--- src/rtl/ad9122_spi_target_regfile_if.sv ---
// SDIO-side bus of the AD9122 SPI target: chip select, controller data/direction
// and the target's read-data driver.
interface ad9122_spi_target_regfile_if;
    logic i_sen_n;
    logic i_sda;
    logic i_sda_dir;
    logic o_miso;
    logic o_miso_oe;

    modport master (
        output i_sen_n,
        output i_sda,
        output i_sda_dir,
        input  o_miso,
        input  o_miso_oe
    );

    modport slave (
        input  i_sen_n,
        input  i_sda,
        input  i_sda_dir,
        output o_miso,
        output o_miso_oe
    );
endinterface

--- src/rtl/ad9122_spi_target_regfile.sv ---
// AD9122 SPI target with a 128x8 register file, write/read statistics and a debug port.
// Define AD9122_SPI_STREAM_EN to enable streaming (auto-incrementing address) transfers.
module ad9122_spi_target_regfile #(
    parameter logic [6:0] CHIP_ID_ADDR = 7'h1F,
    parameter logic [7:0] CHIP_ID      = 8'h08,
    parameter int         CNT_W        = 16
) (
    input  logic                         o_sclk,
    input  logic                         rst_n,
    ad9122_spi_target_regfile_if.slave   spi,
    output logic [CNT_W-1:0]             o_wr_cnt,
    output logic [CNT_W-1:0]             o_rd_cnt,
    output logic [6:0]                   o_last_addr,
    output logic [7:0]                   o_last_data,
    output logic                         o_contention,
    input  logic [6:0]                   i_dbg_addr,
    output logic [7:0]                   o_dbg_data
);

    typedef enum logic [2:0] {
        ST_IDLE,
        ST_INSTR,
        ST_WDATA,
        ST_RDATA,
        ST_DONE
    } state_t;

    state_t             r_state;
    logic [4:0]         r_bit_cnt;
    logic [6:0]         r_shift;
    logic [6:0]         r_addr;
    logic [7:0]         r_regs [0:127];
    logic [CNT_W-1:0]   r_wr_cnt;
    logic [CNT_W-1:0]   r_rd_cnt;
    logic [6:0]         r_last_addr;
    logic [7:0]         r_last_data;
    logic               r_contention;
    logic [7:0]         r_rd_sh;
    logic               r_miso;
    logic               r_miso_oe;

    logic               w_frame_rst_n;
    logic [7:0]         w_byte;
    logic               w_wr_fire;
    logic               w_rd_fire;

    function automatic logic [CNT_W-1:0] sat_inc(input logic [CNT_W-1:0] v);
        return (&v) ? v : v + 1'b1;
    endfunction

    function automatic logic [7:0] rd_val(input logic [6:0] a, input logic [7:0] stored);
        return (a == CHIP_ID_ADDR) ? CHIP_ID : stored;
    endfunction

    // Frame tracking restarts whenever chip select is released.
    assign w_frame_rst_n = rst_n & ~spi.i_sen_n;
    assign w_byte        = {r_shift, spi.i_sda};
    assign w_wr_fire     = (r_state == ST_WDATA) && (r_bit_cnt == 5'd15);
    assign w_rd_fire     = (r_state == ST_RDATA) && (r_bit_cnt == 5'd15);

    always_ff @(posedge o_sclk or negedge w_frame_rst_n) begin
        if (!w_frame_rst_n) begin
            r_state   <= ST_IDLE;
            r_bit_cnt <= 5'd0;
            r_shift   <= 7'd0;
            r_addr    <= 7'd0;
        end else begin
            r_shift <= w_byte[6:0];
            case (r_state)
                ST_IDLE: begin
                    r_state   <= ST_INSTR;
                    r_bit_cnt <= 5'd1;
                end
                ST_INSTR: begin
                    r_bit_cnt <= r_bit_cnt + 5'd1;
                    if (r_bit_cnt == 5'd7) begin
                        r_addr  <= w_byte[6:0];
                        r_state <= r_shift[6] ? ST_RDATA : ST_WDATA;
                    end
                end
                ST_WDATA, ST_RDATA: begin
                    if (r_bit_cnt == 5'd15) begin
`ifdef AD9122_SPI_STREAM_EN
                        r_bit_cnt <= 5'd8;
                        r_addr    <= r_addr + 7'd1;
`else
                        r_bit_cnt <= 5'd16;
                        r_state   <= ST_DONE;
`endif
                    end else begin
                        r_bit_cnt <= r_bit_cnt + 5'd1;
                    end
                end
                default: ;
            endcase
        end
    end

    // Register file and statistics survive chip-select cycling; only rst_n clears them.
    always_ff @(posedge o_sclk or negedge rst_n) begin
        if (!rst_n) begin
            for (int i = 0; i < 128; i++) r_regs[i] <= 8'h00;
            r_wr_cnt    <= '0;
            r_rd_cnt    <= '0;
            r_last_addr <= 7'd0;
            r_last_data <= 8'd0;
        end else begin
            if (w_wr_fire) begin
                if (r_addr == 7'h00 && w_byte[5]) begin
                    for (int i = 0; i < 128; i++) r_regs[i] <= 8'h00;
                end else if (r_addr != CHIP_ID_ADDR) begin
                    r_regs[r_addr] <= w_byte;
                end
                r_last_addr <= r_addr;
                r_last_data <= w_byte;
                r_wr_cnt    <= sat_inc(r_wr_cnt);
            end
            if (w_rd_fire) r_rd_cnt <= sat_inc(r_rd_cnt);
        end
    end

    // Read data launches on negedges so the controller samples it on posedges 9..16.
    always_ff @(negedge o_sclk or negedge w_frame_rst_n) begin
        if (!w_frame_rst_n) begin
            r_miso_oe <= 1'b0;
            r_miso    <= 1'b0;
            r_rd_sh   <= 8'd0;
        end else if (r_state == ST_RDATA && r_bit_cnt == 5'd8) begin
            r_rd_sh   <= rd_val(r_addr, r_regs[r_addr]);
            r_miso    <= rd_val(r_addr, r_regs[r_addr]) >> 7;
            r_miso_oe <= 1'b1;
        end else if (r_state == ST_RDATA) begin
            r_rd_sh <= {r_rd_sh[6:0], 1'b0};
            r_miso  <= r_rd_sh[6];
        end else begin
            r_miso_oe <= 1'b0;
            r_miso    <= 1'b0;
        end
    end

    always_ff @(negedge o_sclk or negedge rst_n) begin
        if (!rst_n) begin
            r_contention <= 1'b0;
        end else if (r_miso_oe && !spi.i_sda_dir) begin
            r_contention <= 1'b1;
        end
    end

    assign spi.o_miso    = r_miso_oe & r_miso;
    assign spi.o_miso_oe = r_miso_oe;
    assign o_wr_cnt      = r_wr_cnt;
    assign o_rd_cnt      = r_rd_cnt;
    assign o_last_addr   = r_last_addr;
    assign o_last_data   = r_last_data;
    assign o_contention  = r_contention;
    assign o_dbg_data    = rd_val(i_dbg_addr, r_regs[i_dbg_addr]);

endmodule

--- src/flat_wrapper.sv ---
// flat-port wrapper written by rule: the top's interface ports become plain ports
module ad9122_spi_target_regfile_flat 
#(
    parameter logic [6:0] CHIP_ID_ADDR = 7'h1F,
    parameter logic [7:0] CHIP_ID      = 8'h08,
    parameter int         CNT_W        = 16
)
  (o_sclk, rst_n, o_wr_cnt, o_rd_cnt, o_last_addr, o_last_data, o_contention, i_dbg_addr, o_dbg_data, spi_i_sen_n, spi_i_sda, spi_i_sda_dir, spi_o_miso, spi_o_miso_oe);
  ad9122_spi_target_regfile_if spi_i ();
  input  logic o_sclk;
  input  logic rst_n;
  output logic [CNT_W-1:0] o_wr_cnt;
  output logic [CNT_W-1:0] o_rd_cnt;
  output logic [6:0] o_last_addr;
  output logic [7:0] o_last_data;
  output logic o_contention;
  input  logic [6:0] i_dbg_addr;
  output logic [7:0] o_dbg_data;
  input wire logic [$bits(spi_i.i_sen_n)-1:0] spi_i_sen_n;
  input wire logic [$bits(spi_i.i_sda)-1:0] spi_i_sda;
  input wire logic [$bits(spi_i.i_sda_dir)-1:0] spi_i_sda_dir;
  output wire logic [$bits(spi_i.o_miso)-1:0] spi_o_miso;
  output wire logic [$bits(spi_i.o_miso_oe)-1:0] spi_o_miso_oe;
  assign spi_i.i_sen_n = spi_i_sen_n;
  assign spi_i.i_sda = spi_i_sda;
  assign spi_i.i_sda_dir = spi_i_sda_dir;
  assign spi_o_miso = spi_i.o_miso;
  assign spi_o_miso_oe = spi_i.o_miso_oe;
  ad9122_spi_target_regfile #(.CHIP_ID_ADDR(CHIP_ID_ADDR), .CHIP_ID(CHIP_ID), .CNT_W(CNT_W)) u_core (.o_sclk(o_sclk), .rst_n(rst_n), .spi(spi_i), .o_wr_cnt(o_wr_cnt), .o_rd_cnt(o_rd_cnt), .o_last_addr(o_last_addr), .o_last_data(o_last_data), .o_contention(o_contention), .i_dbg_addr(i_dbg_addr), .o_dbg_data(o_dbg_data));
endmodule
--- config.mk ---
export PLATFORM = asap7
export DESIGN_NAME = ad9122_spi_target_regfile_flat
export DESIGN_NICKNAME = d
export VERILOG_FILES = /design/src/rtl/ad9122_spi_target_regfile_if.sv /design/src/rtl/ad9122_spi_target_regfile.sv /design/src/flat_wrapper.sv
export SDC_FILE = /design/constraint.sdc
export NUM_CORES = 2
export LEC_CHECK = 0
export BUFFER_PORTS_ARGS = -buffer_cell BUFx2_ASAP7_75t_R
export CAP_MARGIN = 30
export CORE_MARGIN = 1.5
export CORE_UTILIZATION = 50
export CORNER = BC
export CTS_BUF_LIST = BUFx4_ASAP7_75t_R BUFx8_ASAP7_75t_R
export CTS_CLUSTER_DIAMETER = 10
export DETAILED_ROUTE_END_ITERATION = 6
export PLACE_DENSITY = 0.76
export REMOVE_ABC_BUFFERS = 1
export SETUP_SLACK_MARGIN = 30.0
export SLEW_MARGIN = 0
export SYNTH_ARGS = -nofsm -noshare
export SYNTH_HDL_FRONTEND = slang
export SYNTH_SLANG_ARGS = --single-unit
--- constraint.sdc ---
# times in ps, capacitances in fF
create_clock -name o_sclk -period 820 [get_ports o_sclk]
set_input_delay 164 -clock o_sclk [delete_from_list [all_inputs] [get_ports o_sclk]]
set_output_delay 164 -clock o_sclk [all_outputs]
set_load 1 [all_outputs]
--- asap7_excerpts/config.mk ---
# From asap7/config.mk (excerpt)
# A value set with ?= is a default, which the design's own settings replace.
export DONT_USE_CELLS          = *x1p*_ASAP7* *xp*_ASAP7*
export DONT_USE_CELLS          += SDF* ICG*
export MIN_ROUTING_LAYER       ?= M2
export MIN_CLK_ROUTING_LAYER   ?= M4
export MAX_ROUTING_LAYER       ?= M7
--- asap7_excerpts/tech.lef ---
# From asap7/lef/asap7_tech_1x_201209.lef (excerpt)
LAYER M2
  TYPE ROUTING ;
  DIRECTION HORIZONTAL ;
  WIDTH 0.018 ;
  PITCH 0.045 0.036 ;
END M2
LAYER M3
  TYPE ROUTING ;
  DIRECTION VERTICAL ;
  PITCH 0.036 ;
  WIDTH 0.018 ;
END M3
LAYER M4
  TYPE ROUTING ;
  DIRECTION HORIZONTAL ;
  PITCH 0.048 ;
  WIDTH 0.024 ;
END M4
LAYER M5
  TYPE ROUTING ;
  DIRECTION VERTICAL ;
  PITCH 0.048 ;
  WIDTH 0.024 ;
END M5
LAYER M6
  TYPE ROUTING ;
  DIRECTION HORIZONTAL ;
  PITCH 0.064 ;
  WIDTH 0.032 ;
END M6
LAYER M7
  TYPE ROUTING ;
  DIRECTION VERTICAL ;
  PITCH 0.064 ;
  WIDTH 0.032 ;
  TYPE ROUTING ;
  DIRECTION VERTICAL ;
END M7
# From asap7/lef/asap7sc7p5t_28_R_1x_220121a.lef (excerpt)
SITE asap7sc7p5t
  CLASS CORE ;
  SIZE 0.054 BY 0.270 ;
END asap7sc7p5t
--- asap7_excerpts/setRC.tcl ---
# From asap7/setRC.tcl (excerpt)
# kohm/um and fF/um, for estimates until the routed wires are extracted.
set_layer_rc -layer M2 -resistance 4.62311E-02 -capacitance 1.84542E-01
set_layer_rc -layer M3 -resistance 3.63251E-02 -capacitance 1.53955E-01
set_layer_rc -layer M4 -resistance 2.03083E-02 -capacitance 1.89434E-01
set_layer_rc -layer M5 -resistance 1.93005E-02 -capacitance 1.71593E-01
set_layer_rc -layer M6 -resistance 1.18619E-02 -capacitance 1.76146E-01
set_layer_rc -layer M7 -resistance 1.25311E-02 -capacitance 1.47030E-01
set_wire_rc -signal -resistance 3.23151E-02 -capacitance 1.73323E-01
set_wire_rc -clock -resistance 5.13971E-02 -capacitance 1.44549E-01
--- asap7_excerpts/cells.lib ---
/* Parts of the Liberty data used for synthesis and timing (excerpt, values as in the source).
   Cells: for some kinds of gate, the type with the most total area after synthesis. The tables are
   samples, cut to their first index points. All files have the units and conditions of the first.
   Other cells, attributes and tables are omitted. */
/* asap7/lib/NLDM/asap7sc7p5t_INVBUF_RVT_FF_nldm_220122.lib.gz */
library (asap7sc7p5t_INVBUF_RVT_FF_nldm_211120) {
  delay_model : table_lookup;
  capacitive_load_unit (1,ff);
  leakage_power_unit : "1pW";
  time_unit : "1ps";
  voltage_unit : "1V";
  nom_temperature : 0;
  nom_voltage : 0.77;
  operating_conditions (PVT_0P77V_0C) {
    process : 1;
    temperature : 0;
    voltage : 0.77;
  }
  cell (BUFx2_ASAP7_75t_R) {
    area : 0.0729;
    leakage_power () {
      value : 86.9786;
    }
    pin (Y) {
      direction : output;
      function : "A";
      max_capacitance : 92.16;
    }
    pin (A) {
      direction : input;
      capacitance : 0.577042;
    }
  }
}
/* asap7/lib/NLDM/asap7sc7p5t_OA_RVT_FF_nldm_211120.lib.gz */
library (asap7sc7p5t_OA_RVT_FF_nldm_211120) {
  cell (OAI21x1_ASAP7_75t_R) {
    area : 0.11664;
    leakage_power () {
      value : 91.5746;
    }
    pin (Y) {
      direction : output;
      function : "(!A1 * !A2) + (!B)";
      max_capacitance : 46.08;
    }
    pin (A1) {
      direction : input;
      capacitance : 1.23921;
    }
    pin (A2) {
      direction : input;
      capacitance : 1.07892;
    }
    pin (B) {
      direction : input;
      capacitance : 1.37889;
    }
  }
}
/* asap7/lib/NLDM/asap7sc7p5t_SIMPLE_RVT_FF_nldm_211120.lib.gz */
library (asap7sc7p5t_SIMPLE_RVT_FF_nldm_250407) {
  power_lut_template (power_template_7x7) {
    variable_1 : input_transition_time;
    variable_2 : total_output_net_capacitance;
  }
  cell (OR3x1_ASAP7_75t_R) {
    area : 0.08748;
    cell_leakage_power : 72.8067;
    leakage_power () {
      value : 72.8067;
    }
    pin (Y) {
      direction : output;
      function : "(A) + (B) + (C)";
      max_capacitance : 46.08;
      internal_power () {
        related_pin : "C";
        rise_power (power_template_7x7) {
          index_1 ("5, 10");
          index_2 ("0.72, 1.44, 2.88");
          values ( \
            "0.327337, 0.338049, 0.346841", \
            "0.319188, 0.327706, 0.337795" \
          );
        }
      }
    }
    pin (A) {
      direction : input;
      capacitance : 0.653695;
    }
    pin (B) {
      direction : input;
      capacitance : 0.613187;
    }
    pin (C) {
      direction : input;
      capacitance : 0.646268;
    }
  }
}
/* asap7/lib/NLDM/asap7sc7p5t_SEQ_RVT_FF_nldm_220123.lib */
library (asap7sc7p5t_SEQ_RVT_FF_nldm_220123) {
  power_lut_template (passive_power_template_7x1) {
    variable_1 : input_transition_time;
  }
  cell (DFFASRHQNx1_ASAP7_75t_R) {
    area : 0.37908;
    leakage_power () {
      value : 190.671;
    }
    pin (QN) {
      direction : output;
      function : "IQN";
      max_capacitance : 46.08;
    }
    pin (CLK) {
      direction : input;
      capacitance : 0.503152;
      internal_power () {
        when : "(!D * !RESETN * !SETN * !QN)";
        rise_power (passive_power_template_7x1) {
          index_1 ("5, 10, 20");
          values ( \
            "0.3345, 0.32966, 0.324972" \
          );
        }
      }
    }
    pin (D) {
      direction : input;
      capacitance : 0.623429;
    }
    pin (RESETN) {
      direction : input;
      capacitance : 0.802909;
    }
    pin (SETN) {
      direction : input;
      capacitance : 1.16446;
    }
    ff (IQN,IQNN) {
      clear : "!SETN";
      clocked_on : "CLK";
      next_state : "!D";
      preset : "!RESETN";
    }
  }
}
Cells and area after synthesis, for the excerpt's cell types --
Cells by type:
- DFFASRHQNx1 | number 1102, area 417.746 sq um
- OR3x1 | number 856, area 74.883 sq um
- OAI21x1 | number 587, area 68.468 sq um
- BUFx2 | number 654, area 47.677 sq um
- other types (42) | number 3892, area 375.304 sq um
- total | number 7091, area 984.077 sq um

==> results_dict.tcl <==
set metrics [dict create \
    hold_violations 0 \
    m2_length_mm 8.73 \
    arrival_ps 457 \
    rsz0062_at_grt "false" \
    core_mm2 0.00195 \
    gp_congestion 0.692 \
    dieArea_mm2 0.00224 \
    top_layer "M7" \
    async_flop_share_pct 100 \
    synth_top_area_share_pct 42.5 \
    drt-initial-drc-count 3826 \
    route.m3.wl_mm 16.3 \
    syn_avg_cell_area_um2 0.139 \
    syn-instance-count 7091 \
    yosys.area.top_type "DFFASRHQNx1" \
    worst_slew_pin_slew_ps 362 \
    endpoint_kind "register" \
    cts_hold_buffers 0 \
    whs_ps 37.8 \
    nFillCells 9311 \
    cts_buffers 135 \
    drive_above_1_share_pct 19.0 \
    fin_skew_ps 8.86 \
    violations "slew limit" \
    wl_m4_mm 8.68 \
    grt_max_degree 136 \
    cts_resized 0 \
    critPathMaxFanout 37 \
    clk_path_buf_depth 3 \
    ys_types 46 \
    dp_hpwl_mm 23.9 \
    clock_sinks 1102 \
    outcome "finished, violations left" \
    hold_class "reg2reg" \
    maxCapViolCount 0 \
    synth_area_um2 984 \
    drv_slew 47 \
    leakagePower_nw 544 \
    htree_levels 4 \
    synthTopCellsByCount "DFFASRHQNx1 (1102), OR3x1 (856), BUFx2 (654), INVx1 (615), OAI21x1 (587)" \
    grt_pass1_wl_mm 49.7 \
    grt-ovfl-total 0 \
    finalSetupTns_ps 0 \
    yosysSeqAreaShare_pct 42.5 \
    path_class "reg2reg" \
    cts_setup_buffers 0 \
    dr.pass1.iters 7 \
    synth-main-ff-cell "DFFASRHQNx1" \
    clkTransAtPathRegs_ps 12 \
    vias 87570 \
    start_kind "register" \
    clock-root-buffer "BUFx8" \
    yosysMostFrequentCell "DFFASRHQNx1" \
    area_growth_syn_to_layout_pct 7.11 \
    die_h_um 47.4 \
    grt_usage_pct 18.5 \
    routed_wl_mm 36.5 \
    clk_latency_ps 88 \
    final-setup-viol-count 0 \
    io_buffers 69 \
    die_x_um 47.4 \
    io_pins 70 \
    drcViolationCount 0 \
    via_per_inst 10.5 \
    ys.warnings.count 1 \
    diodes 0 \
    powerDensity_mw_per_mm2 3370 \
    wl_per_cell_um 4.36 \
    slew_headroom_pct -13.3 \
    first_global_vias 70757 \
    rows 163 \
    nets 7877 \
    ys_seq_elements 1102 \
    yosys-top-cells-area "DFFASRHQNx1 (42%), OR3x1 (7.6%), OAI21x1 (7.0%), OA211x2 (5.9%), BUFx2 (4.8%)" \
    cts_tree "built" \
    ir_drop_v 0.00189 \
    ant_nets 0 \
    start_util_pct 50.4 \
    cp.required_ps 494 \
]
routing by layer:
layer	vias to the layer above	global-route usage [%]
M5	222	7.17
M4	2138	11.3
M1	26285	-
M2	45839	38.0
M6	32	0.400
M7	-	0.453
M3	13054	34.8
cell usage in the layout (no fill, tap or decap), drive strengths merged, types with 32 or more instances in the layout:
cell type  count
OR4           86
OR3          858
AO21         482
DFFASRHQN   1102
OA33          69
NOR2          36
AO221         32
OAI22        297
AND2         112
AND3         452
OA21          56
OA211        499
BUF          511
NAND2        532
OAI21        587
AO32         163
INV          653
AO33          84
TIEHI       1102
OA22          79
registers in the layout (all words and copies together), names as in the netlist:
signal and cells:
u_core.o_contention 1, u_core.o_last_addr 7, u_core.o_last_data 8, u_core.o_rd_cnt 16, u_core.o_wr_cnt 16, u_core.r_addr 7
u_core.r_bit_cnt 5, u_core.r_miso 1, u_core.r_rd_sh 7, u_core.r_regs 1023, u_core.r_shift 7, u_core.r_state 3
u_core.spi.o_miso_oe 1
through the flow:
step | instance area [um2] | power, mW | util [%] | setup slack, ps | instances
floorplan | 974 | 1.50 | - | -451 | 7422
global placement | 1010 | 1.70 | 52.0 | 64.9 | 8114
CTS | 1050 | 3.51 | 53.9 | 34.7 | 8371
finish | 1050 | 3.56 | 54.0 | 37.2 | 8377
detailed placement | 1020 | 1.70 | 52.1 | 60.7 | 8121
global route | 1050 | 3.61 | 54.0 | 39.0 | 8377
path summary, 6_finish.rpt:
kind,start,endpoint,slack (ps),cells after the start
max,u_core.r_addr[0],u_core.r_rd_sh[6],37,9
min reg2reg,u_core.o_contention,u_core.o_contention,38,1
min in group asynchronous,rst_n,u_core.r_regs[340],76,1
max in group asynchronous,spi_i_sen_n,u_core.r_miso,251,3
min,u_core.o_contention,u_core.o_contention,38,1
max reg2reg,u_core.r_addr[0],u_core.r_rd_sh[6],37,9
kinds of logic after synthesis:
logic type	synth area share, %
AND/OR/NAND/NOR	19.7
AO/OA/AOI/OAI	29.0
other	0.00444
flip-flops	42.5
buffers and inverters	8.66
XOR/XNOR	0.279
final cells by class:
| cell class | count | area [um2] | area share (%) |
|---|---|---|---|
| inverters | 616 | 27.1 | 2.57 |
| flip-flops and latches | 1102 | 418 | 39.6 |
| clock inverters | 37 | 2.30 | 0.219 |
| multi-input cells | 4601 | 482 | 45.7 |
| tie cells | 1102 | 48.2 | 4.57 |
| well taps | 408 | 11.9 | 1.13 |
| repair buffers | 297 | 31.2 | 2.96 |
| clock buffers | 214 | 33.9 | 3.22 |
critical path: stages (launching register included):
cell         delay (ps)
DFFASRHQNx1          52
BUFx6f               26
NAND2x2              63
BUFx6f               32
BUFx3                26
OAI22x1              12
OR4x1                36
AO222x2              33
OR4x1                26
OA222x2              22
report_power, final:
group	internal (mW)	total (mW)	switching, mW
clock	1.06	1.86	0.794
sequential	1.14	1.15	0.00959
combinational	0.163	0.547	0.384
total	2.37	3.56	1.19
(Power assumes the default switching activity.)
